[config.mk]
export PLATFORM = asap7
export DESIGN_NAME = chime_sequencer
export DESIGN_NICKNAME = d
export VERILOG_FILES = /design/src/rtl/chime_pkg.sv /design/src/rtl/tone_gen.sv /design/src/rtl/chime_sequencer.sv
export SDC_FILE = /design/constraint.sdc
export NUM_CORES = 1
export LEC_CHECK = 0
export ABC_CLOCK_PERIOD_IN_PS = 867
export BUFFER_PORTS_ARGS = -buffer_cell BUFx2_ASAP7_75t_R
export CORE_UTILIZATION = 55
export CORNER = WC
export DETAILED_ROUTE_END_ITERATION = 10
export GPL_TIMING_DRIVEN = 0
export PLACE_DENSITY_LB_ADDON = 0.05
export SYNTH_ARGS = -nofsm -noshare
export SYNTH_HDL_FRONTEND = slang
export SYNTH_SLANG_ARGS = --single-unit
[constraint.sdc]
# times in ps, capacitances in fF
create_clock -name clk -period 867 [get_ports clk]
set_input_delay 43.35 -clock clk [delete_from_list [all_inputs] [get_ports clk]]
set_output_delay 43.35 -clock clk [all_outputs]
set_load 2 [all_outputs]
[src/rtl/chime_pkg.sv]
// Shared state encoding and mode constants for the chime sequencer and its tone generator.
package chime_pkg;

  typedef enum logic [1:0] {
    S_IDLE = 2'd0,
    S_ON   = 2'd1,
    S_OFF  = 2'd2
  } state_t;

  localparam logic MODE_COUNT = 1'b0;
  localparam logic MODE_CONT  = 1'b1;

endpackage

[src/rtl/tone_gen.sv]
// Square-wave tone source: toggles every TONE_HALF enabled cycles, restart forces the high phase.
module tone_gen #(
  parameter int TONE_HALF = 25_000
) (
  input  logic clk,
  input  logic rst,
  input  logic restart,
  input  logic en,
  output logic tone
);

  localparam int DW = (TONE_HALF > 1) ? $clog2(TONE_HALF) : 1;
  localparam logic [DW-1:0] DIV_LAST = DW'(TONE_HALF - 1);

  logic [DW-1:0] div;

  always_ff @(posedge clk) begin
    if (!rst) begin
      div  <= '0;
      tone <= 1'b0;
    end else if (restart) begin
      div  <= '0;
      tone <= 1'b1;
    end else if (en) begin
      if (div == DIV_LAST) begin
        div  <= '0;
        tone <= ~tone;
      end else begin
        div <= div + DW'(1);
      end
    end
  end

endmodule

[src/rtl/chime_sequencer.sv]
// Beep-train generator: counted chime or continuous alarm bursts separated by silent gaps.
module chime_sequencer
  import chime_pkg::*;
#(
  parameter int COUNT_W   = 5,
  parameter int ON_CYC    = 50_000_000,
  parameter int OFF_CYC   = 50_000_000,
  parameter int TONE_HALF = 25_000
) (
  input  logic               clk,
  input  logic               rst,
  input  logic               start,
  input  logic               mode,
  input  logic [COUNT_W-1:0] count,
  input  logic               stop,
  output logic               buzz_out,
  output logic               beep_active,
  output logic               busy,
  output logic               done,
  output logic [COUNT_W-1:0] beeps_left
);

  localparam int MAX_CYC = (ON_CYC > OFF_CYC) ? ON_CYC : OFF_CYC;
  localparam int CW      = $clog2(MAX_CYC + 1);
  localparam logic [CW-1:0] ON_LAST  = CW'(ON_CYC - 1);
  localparam logic [CW-1:0] OFF_LAST = CW'(OFF_CYC - 1);

  state_t             state, state_nx;
  logic [CW-1:0]      cyc;
  logic               mode_q;
  logic               done_nx;
  logic               load;
  logic               cyc_end;
  logic               restart;
  logic               tone;

  always_ff @(posedge clk) begin
    if (!rst) state <= S_IDLE;
    else      state <= state_nx;
  end

  // stop overrides every transition, including a start seen in IDLE
  always_comb begin
    state_nx = state;
    load     = 1'b0;
    done_nx  = 1'b0;
    cyc_end  = ((state == S_ON) && (cyc == ON_LAST)) ||
               ((state == S_OFF) && (cyc == OFF_LAST));
    if (stop) begin
      state_nx = S_IDLE;
    end else begin
      case (state)
        S_IDLE: begin
          if (start) begin
            if (mode == MODE_CONT || count != '0) begin
              state_nx = S_ON;
              load     = 1'b1;
            end else begin
              done_nx = 1'b1;
            end
          end
        end
        S_ON: begin
          if (cyc_end) begin
            if (mode_q == MODE_CONT || beeps_left > COUNT_W'(1)) begin
              state_nx = S_OFF;
            end else begin
              state_nx = S_IDLE;
              done_nx  = 1'b1;
            end
          end
        end
        S_OFF: begin
          if (cyc_end) state_nx = S_ON;
        end
        default: state_nx = S_IDLE;
      endcase
    end
  end

  always_ff @(posedge clk) begin
    if (!rst) begin
      cyc        <= '0;
      mode_q     <= MODE_COUNT;
      beeps_left <= '0;
      done       <= 1'b0;
    end else begin
      done <= done_nx;
      // cycle counter restarts on every state change and parks at its terminal value
      if (state_nx != state || state == S_IDLE) cyc <= '0;
      else if (!cyc_end)                         cyc <= cyc + CW'(1);

      if (stop) begin
        beeps_left <= '0;
      end else if (load) begin
        mode_q     <= mode;
        beeps_left <= (mode == MODE_CONT) ? '0 : count;
      end else if (state == S_ON && cyc_end && mode_q == MODE_COUNT) begin
        beeps_left <= beeps_left - COUNT_W'(1);
      end
    end
  end

  assign restart     = (state_nx == S_ON) && (state != S_ON);
  assign beep_active = (state == S_ON);
  assign busy        = (state != S_IDLE);
  assign buzz_out    = beep_active & tone;

  tone_gen #(
    .TONE_HALF(TONE_HALF)
  ) u_tone (
    .clk    (clk),
    .rst    (rst),
    .restart(restart),
    .en     (beep_active),
    .tone   (tone)
  );

endmodule
[asap7_excerpts/config.mk]
# Some lines of asap7/config.mk
# The design's config.mk overrides what is set with ?=.
export DONT_USE_CELLS          = *x1p*_ASAP7* *xp*_ASAP7*
export DONT_USE_CELLS          += SDF* ICG*
export IO_PLACER_H             ?= M4
export IO_PLACER_V             ?= M5
export PLACE_DENSITY ?= 0.60
export MIN_ROUTING_LAYER       ?= M2
export MIN_CLK_ROUTING_LAYER   ?= M4
export MAX_ROUTING_LAYER       ?= M7
[asap7_excerpts/tech.lef]
# Some lines of asap7/lef/asap7_tech_1x_201209.lef
LAYER M2
  TYPE ROUTING ;
  DIRECTION HORIZONTAL ;
  WIDTH 0.018 ;
  PITCH 0.045 0.036 ;
END M2
LAYER M3
  TYPE ROUTING ;
  DIRECTION VERTICAL ;
  PITCH 0.036 ;
  WIDTH 0.018 ;
END M3
LAYER M4
  TYPE ROUTING ;
  DIRECTION HORIZONTAL ;
  PITCH 0.048 ;
  WIDTH 0.024 ;
END M4
LAYER M5
  TYPE ROUTING ;
  DIRECTION VERTICAL ;
  PITCH 0.048 ;
  WIDTH 0.024 ;
END M5
LAYER M6
  TYPE ROUTING ;
  DIRECTION HORIZONTAL ;
  PITCH 0.064 ;
  WIDTH 0.032 ;
END M6
LAYER M7
  TYPE ROUTING ;
  DIRECTION VERTICAL ;
  PITCH 0.064 ;
  WIDTH 0.032 ;
  TYPE ROUTING ;
  DIRECTION VERTICAL ;
END M7
# Some lines of asap7/lef/asap7sc7p5t_28_R_1x_220121a.lef
SITE asap7sc7p5t
  CLASS CORE ;
  SIZE 0.054 BY 0.270 ;
END asap7sc7p5t
[asap7_excerpts/setRC.tcl]
# Some lines of asap7/setRC.tcl
# kohm/um and fF/um, for estimates until the routed wires are extracted.
set_layer_rc -layer M2 -resistance 4.62311E-02 -capacitance 1.84542E-01
set_layer_rc -layer M3 -resistance 3.63251E-02 -capacitance 1.53955E-01
set_layer_rc -layer M4 -resistance 2.03083E-02 -capacitance 1.89434E-01
set_layer_rc -layer M5 -resistance 1.93005E-02 -capacitance 1.71593E-01
set_layer_rc -layer M6 -resistance 1.18619E-02 -capacitance 1.76146E-01
set_layer_rc -layer M7 -resistance 1.25311E-02 -capacitance 1.47030E-01
set_wire_rc -signal -resistance 3.23151E-02 -capacitance 1.73323E-01
set_wire_rc -clock -resistance 5.13971E-02 -capacitance 1.44549E-01
[asap7_excerpts/cells.lib]
/* An excerpt, not the whole library; the values are those that the flow read. It holds, for a
   selection of cell families, the type with the most total area after synthesis (run 1). It also
   covers part of the worst setup path after layout (run 1). Delay tables are given for some arcs of
   that path, cut to the rows and columns near its slews and loads. Units and nominal conditions,
   the same in each file, are given once. Other cells, attributes and tables are omitted. */
/* asap7/lib/NLDM/asap7sc7p5t_INVBUF_RVT_SS_nldm_220122.lib.gz */
library (asap7sc7p5t_INVBUF_RVT_SS_nldm_211120) {
  delay_model : table_lookup;
  capacitive_load_unit (1,ff);
  leakage_power_unit : "1pW";
  time_unit : "1ps";
  voltage_unit : "1V";
  input_threshold_pct_fall : 50;
  input_threshold_pct_rise : 50;
  nom_temperature : 100;
  nom_voltage : 0.63;
  output_threshold_pct_fall : 50;
  output_threshold_pct_rise : 50;
  slew_lower_threshold_pct_fall : 10;
  slew_lower_threshold_pct_rise : 10;
  slew_upper_threshold_pct_fall : 90;
  slew_upper_threshold_pct_rise : 90;
  operating_conditions (PVT_0P63V_100C) {
    process : 1;
    temperature : 100;
    voltage : 0.63;
  }
  lu_table_template (delay_template_7x7_x1) {
    variable_1 : input_net_transition;
    variable_2 : total_output_net_capacitance;
  }
  cell (BUFx3_ASAP7_75t_R) {
    area : 0.08748;
    pin (Y) {
      direction : output;
      function : "A";
      max_capacitance : 92.16;
      timing () {
        related_pin : "A";
        timing_sense : positive_unate;
        timing_type : combinational;
        cell_fall (delay_template_7x7_x1) {
          index_1 ("20, 40");
          index_2 ("2.88, 5.76, 11.52");
          values ( \
            "33.4763, 39.1304, 49.1311", \
            "40.4033, 46.0787, 56.0753" \
          );
        }
      }
    }
    pin (A) {
      direction : input;
      capacitance : 0.587707;
    }
  }
}
/* asap7/lib/NLDM/asap7sc7p5t_OA_RVT_SS_nldm_211120.lib.gz */
library (asap7sc7p5t_OA_RVT_SS_nldm_211120) {
  lu_table_template (delay_template_7x7_x1) {
    variable_1 : input_net_transition;
    variable_2 : total_output_net_capacitance;
  }
  cell (OA211x2_ASAP7_75t_R) {
    area : 0.11664;
    leakage_power () {
      value : 2244.72;
    }
    pin (Y) {
      direction : output;
      function : "(A1 * B * C) + (A2 * B * C)";
      max_capacitance : 92.16;
      timing () {
        related_pin : "A2";
        timing_sense : positive_unate;
        timing_type : combinational;
        cell_fall (delay_template_7x7_x1) {
          index_1 ("20, 40");
          index_2 ("1.44, 2.88, 5.76");
          values ( \
            "52.4528, 58.554, 68.2722", \
            "58.2497, 64.3504, 74.0541" \
          );
        }
      }
    }
    pin (A1) {
      direction : input;
      capacitance : 0.452518;
    }
    pin (A2) {
      direction : input;
      capacitance : 0.481403;
    }
    pin (B) {
      direction : input;
      capacitance : 0.364942;
    }
    pin (C) {
      direction : input;
      capacitance : 0.375156;
    }
  }
}
/* asap7/lib/NLDM/asap7sc7p5t_SEQ_RVT_SS_nldm_220123.lib */
library (asap7sc7p5t_SEQ_RVT_SS_nldm_220123) {
  lu_table_template (delay_template_7x7) {
    variable_1 : input_net_transition;
    variable_2 : total_output_net_capacitance;
  }
  cell (DFFHQNx1_ASAP7_75t_R) {
    area : 0.2916;
    leakage_power () {
      value : 3148.24;
    }
    pin (QN) {
      direction : output;
      function : "IQN";
      max_capacitance : 46.08;
      timing () {
        related_pin : "CLK";
        timing_sense : non_unate;
        timing_type : rising_edge;
        cell_fall (delay_template_7x7) {
          index_1 ("40, 80, 160");
          index_2 ("2.88, 5.76");
          values ( \
            "102.591, 121.647", \
            "113.216, 132.27", \
            "128.135, 147.19" \
          );
        }
      }
    }
    pin (CLK) {
      direction : input;
      capacitance : 0.446638;
    }
    pin (D) {
      direction : input;
      capacitance : 0.524726;
    }
    ff (IQN,IQNN) {
      clocked_on : "CLK";
      next_state : "!D";
    }
  }
}
/* asap7/lib/NLDM/asap7sc7p5t_SIMPLE_RVT_SS_nldm_211120.lib.gz */
library (asap7sc7p5t_SIMPLE_RVT_SS_nldm_211120) {
  lu_table_template (delay_template_7x7_x1) {
    variable_1 : input_net_transition;
    variable_2 : total_output_net_capacitance;
  }
  cell (AND2x2_ASAP7_75t_R) {
    area : 0.08748;
    pin (Y) {
      direction : output;
      function : "(A * B)";
      max_capacitance : 92.16;
      timing () {
        related_pin : "A";
        timing_sense : positive_unate;
        timing_type : combinational;
        cell_fall (delay_template_7x7_x1) {
          index_1 ("20, 40");
          index_2 ("1.44, 2.88, 5.76");
          values ( \
            "34.9035, 39.6551, 47.6741", \
            "42.3114, 47.0452, 55.0957" \
          );
        }
      }
    }
    pin (A) {
      direction : input;
      capacitance : 0.447496;
    }
    pin (B) {
      direction : input;
      capacitance : 0.490388;
    }
  }
  cell (AND3x1_ASAP7_75t_R) {
    area : 0.08748;
    leakage_power () {
      value : 1507.8;
    }
    pin (Y) {
      direction : output;
      function : "(A * B * C)";
      max_capacitance : 46.08;
    }
    pin (A) {
      direction : input;
      capacitance : 0.548668;
    }
    pin (B) {
      direction : input;
      capacitance : 0.511133;
    }
    pin (C) {
      direction : input;
      capacitance : 0.510343;
    }
  }
  cell (NAND2x1_ASAP7_75t_R) {
    area : 0.08748;
    leakage_power () {
      value : 1019.9;
    }
    pin (Y) {
      direction : output;
      function : "(!A) + (!B)";
      max_capacitance : 46.08;
    }
    pin (A) {
      direction : input;
      capacitance : 0.924899;
    }
    pin (B) {
      direction : input;
      capacitance : 0.924444;
    }
  }
  cell (OR4x1_ASAP7_75t_R) {
    area : 0.10206;
    leakage_power () {
      value : 1032.95;
    }
    pin (Y) {
      direction : output;
      function : "(A) + (B) + (C) + (D)";
      max_capacitance : 46.08;
      timing () {
        related_pin : "B";
        timing_sense : positive_unate;
        timing_type : combinational;
        cell_fall (delay_template_7x7_x1) {
          index_1 ("20, 40, 80");
          index_2 ("2.88, 5.76, 11.52");
          values ( \
            "72.6589, 89.3761, 118.943", \
            "76.6712, 93.4106, 122.963", \
            "84.7357, 101.497, 131.176" \
          );
        }
      }
    }
    pin (A) {
      direction : input;
      capacitance : 0.553988;
    }
    pin (B) {
      direction : input;
      capacitance : 0.50988;
    }
    pin (C) {
      direction : input;
      capacitance : 0.505853;
    }
    pin (D) {
      direction : input;
      capacitance : 0.524946;
    }
  }
}
### Cells and area after synthesis (run 1), for the excerpt's cell types

Instances and area
* DFFHQNx1: number 51, area 14.872 µm²
* AND3x1: number 35, area 3.062 µm²
* NAND2x1: number 28, area 2.449 µm²
* OR4x1: number 18, area 1.837 µm²
* OA211x2: number 13, area 1.516 µm²
* AND2x2: number 14, area 1.225 µm²
* BUFx3: number 9, area 0.787 µm²
* other types (22): number 148, area 14.390 µm²
* all cells: number 316, area 40.139 µm²

### Worst setup path after layout (run 1), arc by arc

With extracted wires. A load is pins plus wire; the timer also models wire resistance, so a delay can differ from the table's value at that load.

* path type: register to register
* clock arrival at the launching flip-flop: 88.0 ps

Arcs
* DFFHQNx1: pins CLK->QN, edge in and out rise->fall, input wire delay 0.0 ps, input transition 74.3 ps, load capacitance 4.02 fF, cell delay 119.0 ps, output arrival 207.0 ps
* OR4x1: pins B->Y, edge in and out fall->fall, input wire delay 0.5 ps, input transition 67.9 ps, load capacitance 3.29 fF, cell delay 84.5 ps, output arrival 292.0 ps
* OR5x1: pins E->Y, edge in and out fall->fall, input wire delay 0.4 ps, input transition 50.1 ps, load capacitance 1.32 fF, cell delay 84.0 ps, output arrival 376.4 ps
* OR4x1: pins D->Y, edge in and out fall->fall, input wire delay 0.1 ps, input transition 32.9 ps, load capacitance 1.93 fF, cell delay 71.4 ps, output arrival 447.9 ps
* BUFx6f: pins A->Y, edge in and out fall->fall, input wire delay 0.3 ps, input transition 35.7 ps, load capacitance 7.15 fF, cell delay 38.6 ps, output arrival 486.8 ps
* OA211x2: pins A2->Y, edge in and out fall->fall, input wire delay 0.4 ps, input transition 20.5 ps, load capacitance 4.23 fF, cell delay 63.0 ps, output arrival 550.2 ps
* BUFx3: pins A->Y, edge in and out fall->fall, input wire delay 0.6 ps, input transition 39.7 ps, load capacitance 7.00 fF, cell delay 47.8 ps, output arrival 598.7 ps
* AND2x2: pins A->Y, edge in and out fall->fall, input wire delay 0.7 ps, input transition 31.8 ps, load capacitance 0.59 fF, cell delay 36.5 ps, output arrival 635.8 ps

* data arrival time: 635.9 ps
* required time: 959.3 ps
* setup slack: 323.4 ps

==> results by group, run 1 <==
GRT
  – Total gr overflow: 0
  – Vias in the first global route: 2615
  – GRT busiest layer: M2
  – M2 Usage GRT: 16.17%
  – M4 Usage GRT: 1.935%
  – Largest net degree at the start of global routing: 17
  – M3 GRT Util: 15.31%
  – Global-route wire length before repair: 1096 um
  – GRT Overall Usage: 7.350%

STA
  – Final hold vios: 0
  – FMAX: 1840 MHz
  – Setup violators final: 0
  – Max Slew Vio Count: 0
  – Worst slew pin tran: 100.2 ps
  – Final Worst Setup Slack: 323.4 ps
  – Fin crit period: 543.6 ps
  – Final period utilization: 62.70%
  – Setup tns final: 0 ps
  – Relative slew margins: 68.69%
  – RSZ-0062 raised after global routing: false
  – Worst hold slack: 6.697 ps
  – Clock Skew: 10.41 ps

Yosys
  – Post-synth cell types: 29
  – Avg Cell Area, Syn: 0.1270 um2
  – Synth Net Count: 326
  – Synth area leader: DFFHQNx1
  – Seq cells post-synth: 51
  – Top-count cell post-synth: DFFHQNx1
  – Netlist Area Pre-Place: 40.14 um2
  – Synth warn: 1
  – Main area contributors after synthesis: DFFHQNx1 37%, AND3x1 7.6%, NAND2x1 6.1%
  – Main synth FF type: DFFHQNx1
  – Syn Inst Count: 316
  – Post-synth top cells: 51 x DFFHQNx1, 35 x AND3x1, 32 x INVx1
  – Ys async rst share: 0%
  – Area share of the largest cell type after synthesis: 37.05%
  – Sequential share of the synthesized area: 37.05%

Cells and area
  – Storage element area: 14.87 um2
  – Multi-input logic area: 22.06 um2
  – Ratio of cells with drive above 1 in the final layout: 30.03%
  – Layout Utilization: 62.40%
  – Area growth from synthesis to layout: 10.32%
  – Fillers: 409
  – Nets: 352
  – ANT cells: 0

Setup path
  – Launch point of the worst path: cyc[13]
  – Startpoint types: flop
  – Setup crit end kind: flop
  – Worst Setup Path Type: reg -> reg
  – WP data arrival: 636 ps
  – Reg2reg setup slack: 323 ps
  – Worst Setup EP: u_tone.div[10]
  – Reg-to-Reg Start: cyc[13]
  – Worst path required time: 959 ps
  – Crit Path Max Fanout: 10
  – Worst r2r path cells: 7
  – Reg-to-Reg End: u_tone.div[10]

Pwr
  – Max rail drop VDD: 0.0007787 V
  – Leakage: 0.5673 uW
  – P per Cell Area: 2189 nW/um2

Placed design
  – GP Congestion: 0.5696
  – Setup WS pre-CTS: 339.1 ps
  – DPL Wire Length: 481.9 um
  – Number of port buffers: 18

CTS
  – Worst-skew pair later-pin latency: 89 ps
  – Worst-case clock buffer depth: 2
  – Clock Pin Slew Worst Setup and Hold Paths: 75 ps
  – CTS tree: done
  – Setup Buffers After CTS: 0
  – Post-cts sizing count: 0
  – Clock sink count: 51
  – Htree depth: 2
  – CTS Root Buffer Type: BUFx2
  – CTS Buf Count: 5

Detailed routing
  – DRT Wirelength: 646 um
  – DR iter-0 viols: 70
  – Via density: 6.852
  – DRT Pass-1 Iters: 4
  – Vias: 2775
  – WL M3: 326 um
  – DR WL/cell: 1.595 um
  – Routed Antenna Nets: 0
  – M2 wire length: 267 um
  – DR WL M4: 32 um
  – DRC viols: 0

Flow run
  – Max-cap violations: 0

Min path
  – Hold Path Class: in -> reg
  – Min-Delay Path Depth: 4

Floorplan
  – Die span in y: 10.54 um
  – Die area: 111.1 um2
  – Io pins: 19
  – Initial Util: 56.56%
  – Die X: 10.54 um
  – Placeable Area: 70.96 um2
  – # rows: 31

Outcome
  – Run status: finished, final reports clean
## where the power goes
group          switching (uW)  internal (uW)  leakage, uW  total (uW)
Clock                    18.4           14.6       0.0167        33.0
Combinational            3.81           3.81        0.422        8.04
Sequential              0.547           55.2        0.129        55.8
## registers in the layout (all words and copies together), names as in the netlist
signal       flops
cyc             26
u_tone.div      15
beeps_left       5
state            2
done             1
mode_q           1
u_tone.tone      1
## worst min-delay path by stage
stage	slack (ps)	startpoint	to
after detailed placement	88	rst	u_tone.tone
after global placement	88	rst	u_tone.tone
after global routing	2	rst	u_tone.tone
after floorplan	48	rst	u_tone.tone
after CTS	6	count[0]	beeps_left[0]
final	7	count[2]	beeps_left[2]
## final cells by class
type                    count  area share, %
multi-input cells         212          49.82
flip-flops and latches     51          33.59
plain buffers              21          4.083
well taps                  62          4.083
inverters                  32          3.161
repair buffers             19          3.128
clock buffers               6          1.811
clock inverters             2         0.3293
## cells in the final DEF (no fill, tap or decap), drive strengths merged, types with 13 or more instances in the layout
cell / count
AND3: 35
OR3: 19
NAND2: 28
OR4: 18
OA211: 13
BUF: 46
AND2: 14
INV: 34
DFFHQN: 51
## logic make-up after synthesis
| kind of cell | after synthesis | share of synthesized area (%) |
|---|---|---|
| compound gates | 51 | 15.15 |
| xor+xnor | 13 | 5.194 |
| buf+inv | 53 | 7.991 |
| flops | 51 | 37.05 |
| simple gates | 148 | 34.62 |
## layer usage
layer  part of all wire, %  vias up
M7                       0        -
M6                       0        0
M5                     3.1        0
M3                      50      103
M4                     5.0       22
M1                       -     1163
M2                      41     1487
## critical path: stages, from the launching register on
cell	delay (ps)
DFFHQNx1	119
OR4x1	85
OR5x1	84
OR4x1	71
BUFx6f	39
OA211x2	63
BUFx3	48
AND2x2	36
## timing repair
item                                    4_1_cts  5_1_grt
hold buffers                                  1        0
endpoints found under the setup margin        0        0
hold endpoints to repair                      1        0
## metrics by stage
step | instances | total power [uW] | area [um2]
finish | 405 | 96.91 | 44.28
global route | 405 | 99.09 | 44.28
CTS | 405 | 97.01 | 44.28
detailed placement | 396 | 66.07 | 43.26
global placement | 396 | 66.05 | 43.26
floorplan | 316 | 64.28 | 40.14
Power figures use the tool's default switching activity.
==> run 2: changes to the inputs <==
--- a/config.mk
+++ b/config.mk
@@ -5,7 +5,7 @@
 export SDC_FILE = /design/constraint.sdc
 export NUM_CORES = 1
 export LEC_CHECK = 0
-export ABC_CLOCK_PERIOD_IN_PS = 867
+export ABC_CLOCK_PERIOD_IN_PS = 540
 export BUFFER_PORTS_ARGS = -buffer_cell BUFx2_ASAP7_75t_R
 export CORE_UTILIZATION = 55
 export CORNER = WC
==> constraint.sdc (replaced) <==
# times in ps, capacitances in fF
create_clock -name clk -period 540 [get_ports clk]
set_input_delay 27 -clock clk [delete_from_list [all_inputs] [get_ports clk]]
set_output_delay 27 -clock clk [all_outputs]
set_load 2 [all_outputs]
==> run 2 against run 1 <==
Against the previous run:
- core utilization up 1.1 points
- sequential cell count stayed put
- count of clock-buffer cells in the layout stayed put
- via count rose by 1.5%
- cell count grew 2.7%
- global-route usage up 0.12 points
- first-iteration DRC count up 4.3%
- cell area up 1.8%
- combinational power is 63% higher
- hold slack lost 4.7 ps
- sequential share of layout area shrank 0.60 points
- largest cell class unchanged
- largest power group unchanged
- highest routed layer unchanged
==> results by group, run 2 (synthesis gave the netlist of run 1 again) <==
STA
  – Worst slew pin tran: 99.72 ps
  – Clock Skew: 9.907 ps
  – Final period utilization: 98.20%
  – Setup tns final: 0 ps
  – Worst hold slack: 1.973 ps
  – Final hold vios: 0
  – Max Slew Vio Count: 0
  – Fin crit period: 530.3 ps
  – FMAX: 1886 MHz
  – RSZ-0062 raised after global routing: false
  – Setup violators final: 0
  – Relative slew margins: 68.84%

Setup path
  – Worst path required time: 633 ps
  – Setup crit end kind: flop
  – Worst r2r path cells: 7
  – Reg-to-Reg Start: cyc[14]
  – Crit Path Max Fanout: 10
  – Startpoint types: flop
  – Reg-to-Reg End: u_tone.div[10]
  – WP data arrival: 623 ps
  – Worst Setup Path Type: reg -> reg
  – Reg2reg setup slack: 10 ps

GRT
  – Vias in the first global route: 2661
  – GRT Overall Usage: 7.466%
  – Total gr overflow: 0
  – Global-route wire length before repair: 1111 um
  – Largest net degree at the start of global routing: 17

Cells and area
  – Finished Layout Cells: 416
  – Top Registers: cyc x26, u_tone.div x15, beeps_left x5
  – Area growth from synthesis to layout: 12.31%
  – Fillers: 409
  – Max reg flops: 26
  – Ratio of cells with drive above 1 in the final layout: 32.20%
  – ANT cells: 0
  – Multi-input logic area: 22.06 um2
  – Most common cell after layout, fill and taps aside: DFFHQNx1
  – Largest register by flop count: cyc
  – Nets: 363
  – Most frequent cells in the layout: 51 x DFFHQNx1, 45 x BUFx2, 35 x AND3x1, 32 x INVx1, 28 x NAND2x1
  – Storage element area: 14.87 um2

Flow run
  – Max-cap violations: 0

Min path
  – Worst Hold End: beeps_left[0]
  – Hold Path Class: in -> reg
  – Min-Delay Path Depth: 4
  – Hold_sp: stop

Detailed routing
  – DRC viols: 0
  – DR WL M4: 31 um
  – Routed Antenna Nets: 0
  – Topmost layer with routed signal wires: M5
  – DRT Wirelength: 657 um
  – Via density: 6.774
  – DR WL/cell: 1.579 um
  – WL M3: 332 um
  – DRT Pass-1 Iters: 3
  – Vias: 2818
  – M2 wire length: 270 um
  – DR iter-0 viols: 73

Floorplan
  – Initial Util: 56.56%
  – Die span in y: 10.54 um
  – Io pins: 19
  – Die area: 111.1 um2
  – # rows: 31
  – Placeable Area: 70.96 um2
  – Die X: 10.54 um

CTS
  – Clock sink count: 51
  – Worst-case clock buffer depth: 2
  – CTS tree: done
  – CTS Buf Count: 5
  – Post-cts sizing count: 0
  – Worst-skew pair later-pin latency: 89 ps
  – Htree depth: 2
  – Clock Pin Slew Worst Setup and Hold Paths: 76 ps
  – CTS Root Buffer Type: BUFx2

Placed design
  – GP Congestion: 0.5696
  – Placed Cells: 396
  – DPL Wire Length: 481.9 um
  – Number of port buffers: 18

Outcome
  – Run status: finished, final reports clean

Pwr
  – Leakage: 0.5828 uW
  – Max rail drop VDD: 0.001238 V
  – P per Cell Area: 3452 nW/um2
## run 2: cell count changes in the layout (fill, tap and decap cells not counted), sizes merged
cell	delta
BUF	+11
## run 2: power by group
part           total (uW)  switching (uW)  internal [uW]
clock                53.0            29.5           23.5
combinational        13.1            6.27           6.40
sequential           89.5           0.860           88.6
## run 2: area by class of cell
type / count / area share [%]
plain buffers: 21 / 4.010
clock buffers: 6 / 1.779
clock inverters: 2 / 0.3234
inverters: 32 / 3.105
multi-input cells: 212 / 48.93
flip-flops and latches: 51 / 32.99
well taps: 62 / 4.010
repair buffers: 30 / 4.851
## run 2: repair_timing
| item | in CTS | in global routing |
|---|---|---|
| pin swaps | 0 | 2 |
| hold endpoints to repair | 4 | 0 |
| setup buffers | 2 | 5 |
| hold buffers | 5 | 0 |
| cloned | 0 | 0 |
| endpoints found under the setup margin | 1 | 16 |
## run 2: how the worst max path moves through the flow
| stage | startpoint | to | slack (ps) | cells past startpoint |
|---|---|---|---|---|
| floorplan | cyc[13] | beeps_left[4] | 39 | 7 |
| detailed placement | cyc[13] | u_tone.div[10] | 12 | 7 |
| global route | cyc[14] | u_tone.div[10] | 1 | 7 |
| CTS | cyc[1] | u_tone.div[10] | 3 | 7 |
| finish | cyc[14] | u_tone.div[10] | 10 | 7 |
| global placement | cyc[13] | u_tone.div[0] | 14 | 7 |
## run 2: worst max-delay path: stages, from the launching register on
cell and delay [ps]:
DFFHQNx1 113, OR4x1 78, OR5x1 83, OR4x1 71
BUFx6f 39, OA211x2 63, BUFx3 48, AND2x2 36
## run 2: routing by layer
layer,global-route usage [%],up-vias
M1,-,1185
M5,2.242,0
M7,0,-
M6,0,0
M2,16.24,1511
M4,1.935,21
M3,15.67,101
## run 2: per-stage QoR
stage	utilization (%)	power, uW	worst slack [ps]	cell area [um2]
2_1_floorplan	-	102.9	39.16	40.14
3_3_place_gp	60.96	105.7	14.17	43.26
3_5_place_dp	60.96	105.7	12.09	43.26
4_1_cts	63.02	155.8	2.777	44.72
5_1_grt	63.53	159.2	1.125	45.08
6_report	63.53	155.6	9.717	45.08
==> run 3: changes to the inputs <==
--- a/config.mk
+++ b/config.mk
@@ -5,7 +5,7 @@
 export SDC_FILE = /design/constraint.sdc
 export NUM_CORES = 1
 export LEC_CHECK = 0
-export ABC_CLOCK_PERIOD_IN_PS = 540
+export ABC_CLOCK_PERIOD_IN_PS = 510
 export BUFFER_PORTS_ARGS = -buffer_cell BUFx2_ASAP7_75t_R
 export CORE_UTILIZATION = 55
 export CORNER = WC
==> constraint.sdc (replaced) <==
# times in ps, capacitances in fF
create_clock -name clk -period 510 [get_ports clk]
set_input_delay 25.5 -clock clk [delete_from_list [all_inputs] [get_ports clk]]
set_output_delay 25.5 -clock clk [all_outputs]
set_load 2 [all_outputs]
==> run 3 against run 2 <==
Against the previous run:
- die area unchanged
- clock skew fell by 0.34 ps
- total power is 5.9% higher
- largest power group unchanged
- cell count increased by 1.4%
- largest cell class unchanged
- count of clock-buffer cells in the layout is the same
- cell area is 1.0% higher
- wire length rose by 1.4%
- sequential cell count did not move
==> results by group, run 3 (synthesis gave the netlist of run 1 again) <==
Floorplan
  – Die span in y: 10.54 um
  – Die area: 111.1 um2
  – Die X: 10.54 um
  – Initial Util: 56.56%
  – # rows: 31
  – Placeable Area: 70.96 um2
  – Io pins: 19

STA
  – Final hold vios: 0
  – Worst slew pin tran: 100.5 ps
  – Max Slew Vio Count: 0
  – Fin crit period: 499.2 ps
  – Setup violators final: 0
  – Clock Skew: 9.564 ps
  – FMAX: 2003 MHz
  – Relative slew margins: 68.60%
  – Final period utilization: 97.88%
  – Final Worst Setup Slack: 10.84 ps

GRT
  – Global-route wire length before repair: 1117 um
  – Largest net degree at the start of global routing: 17
  – Vias in the first global route: 2671
  – GRT Overall Usage: 7.524%
  – Total gr overflow: 0

CTS
  – CTS Buf Count: 5
  – Worst-skew pair later-pin latency: 89 ps
  – CTS Root Buffer Type: BUFx2
  – CTS tree: done
  – Clock Pin Slew Worst Setup and Hold Paths: 75 ps
  – Htree depth: 2
  – Worst-case clock buffer depth: 2
  – Clock sink count: 51

Cells and area
  – Most frequent cells in the layout: 51 x DFFHQNx1, 50 x BUFx2, 35 x AND3x1, 32 x INVx1, 28 x NAND2x1
  – Largest register by flop count: cyc
  – Top Registers: cyc x26, u_tone.div x15, beeps_left x5
  – Fin area: 45.53 um2
  – Ratio of cells with drive above 1 in the final layout: 33.33%
  – Most common cell after layout, fill and taps aside: DFFHQNx1
  – Nets: 369
  – Area growth from synthesis to layout: 13.44%
  – Fillers: 406
  – ANT cells: 0
  – Finished Layout Cells: 422
  – Layout Utilization: 64.17%
  – Max reg flops: 26

Placed design
  – Setup WS pre-CTS: -17.91 ps
  – Number of port buffers: 18
  – GP Congestion: 0.5696
  – Dpl cell area: 43.26 um2
  – Placed Cells: 396
  – DPL Wire Length: 481.9 um

Pwr
  – P per Cell Area: 3618 nW/um2
  – Pint: 125.5 uW
  – Leakage: 0.5928 uW
  – Psw: 38.71 uW
  – Final Power: 164.8 uW
  – Switching share of power: 23.50%
  – Comb power frac: 8.4%
  – Sequential Power Share: 57.5%
  – Max rail drop VDD: 0.001318 V
  – Clock Power Share: 34.0%

Detailed routing
  – DRT Wirelength: 666 um
  – DRT Pass-1 Iters: 3
  – Routed Antenna Nets: 0
  – Vias: 2848
  – DR WL/cell: 1.578 um
  – Via density: 6.749
  – DR iter-0 viols: 71
  – DRC viols: 0

Flow run
  – Max-cap violations: 0

Setup path
  – Worst path required time: 580 ps
  – Worst Setup Path Type: reg -> reg
  – Crit Path Max Fanout: 6
  – Startpoint types: flop
  – Setup crit end kind: flop
  – WP data arrival: 569 ps

Min path
  – Hold Path Class: in -> reg

Outcome
  – Run status: finished, final reports clean
run 3: power by group through the flow:
| stage | registers (uW) | clock network [uW] | logic [uW] |
|---|---|---|---|
| 2_1_floorplan | 98.5 | 0 | 10.4 |
| 3_3_place_gp | 98.7 | 0 | 13.2 |
| 3_5_place_dp | 98.7 | 0 | 13.3 |
| 4_1_cts | 94.8 | 56.3 | 14.0 |
| 5_1_grt | 95.0 | 59.0 | 14.6 |
| 6_report | 94.8 | 56.1 | 13.9 |
run 3: through the flow:
step	TNS [ps]	hold WS, ps
finish	0	7.169
global route	-1.206	4.129
detailed placement	-215.6	69.88
floorplan	0	30.47
CTS	0	4.384
global placement	-184.6	70.20
run 3: what timing repair did:
item	CTS	global route
pin swaps	2	2
hold buffers	7	1
hold endpoints to repair	4	1
gates resized for setup	0	0
endpoints found under the setup margin	36	9
setup buffers	8	3
run 3: cell type report:
type / instances / area [um2] / share of cell area, %
clock inverters: 2 / 0.1458 / 0.3202
plain buffers: 20 / 1.720 / 3.778
flip-flops and latches: 51 / 14.87 / 32.66
clock buffers: 6 / 0.8019 / 1.761
multi-input cells: 212 / 22.06 / 48.45
repair buffers: 37 / 2.726 / 5.988
inverters: 32 / 1.400 / 3.074
well taps: 62 / 1.808 / 3.971
run 3: path summary, 6_finish.rpt:
| path | start | to | cells after the start | slack [ps] |
|---|---|---|---|---|
| max | cyc[0] | cyc[22] | 7 | 11 |
| min | count[1] | beeps_left[1] | 4 | 7 |
| max reg2reg | cyc[0] | cyc[22] | 7 | 11 |
| min reg2reg | u_tone.div[2] | u_tone.div[2] | 2 | 102 |
run 3: per-layer routing:
metal  routed length (um)  GRT usage [%]  vias to the layer above
M6                      0              0                        0
M2                    277          16.47                     1521
M3                    335          15.78                      109
M7                      0              0                        -
M4                     32          1.935                       21
M5                     21          2.166                        0
M1                      -              -                     1197
run 3: worst max-delay path: stages, from the launching register on:
cell and delay [ps]:
DFFHQNx1 98, OR5x1 84, BUFx3 41, OR4x1 78, OR4x1 88, BUFx3 42, NOR2x1 16, OA21x2 32
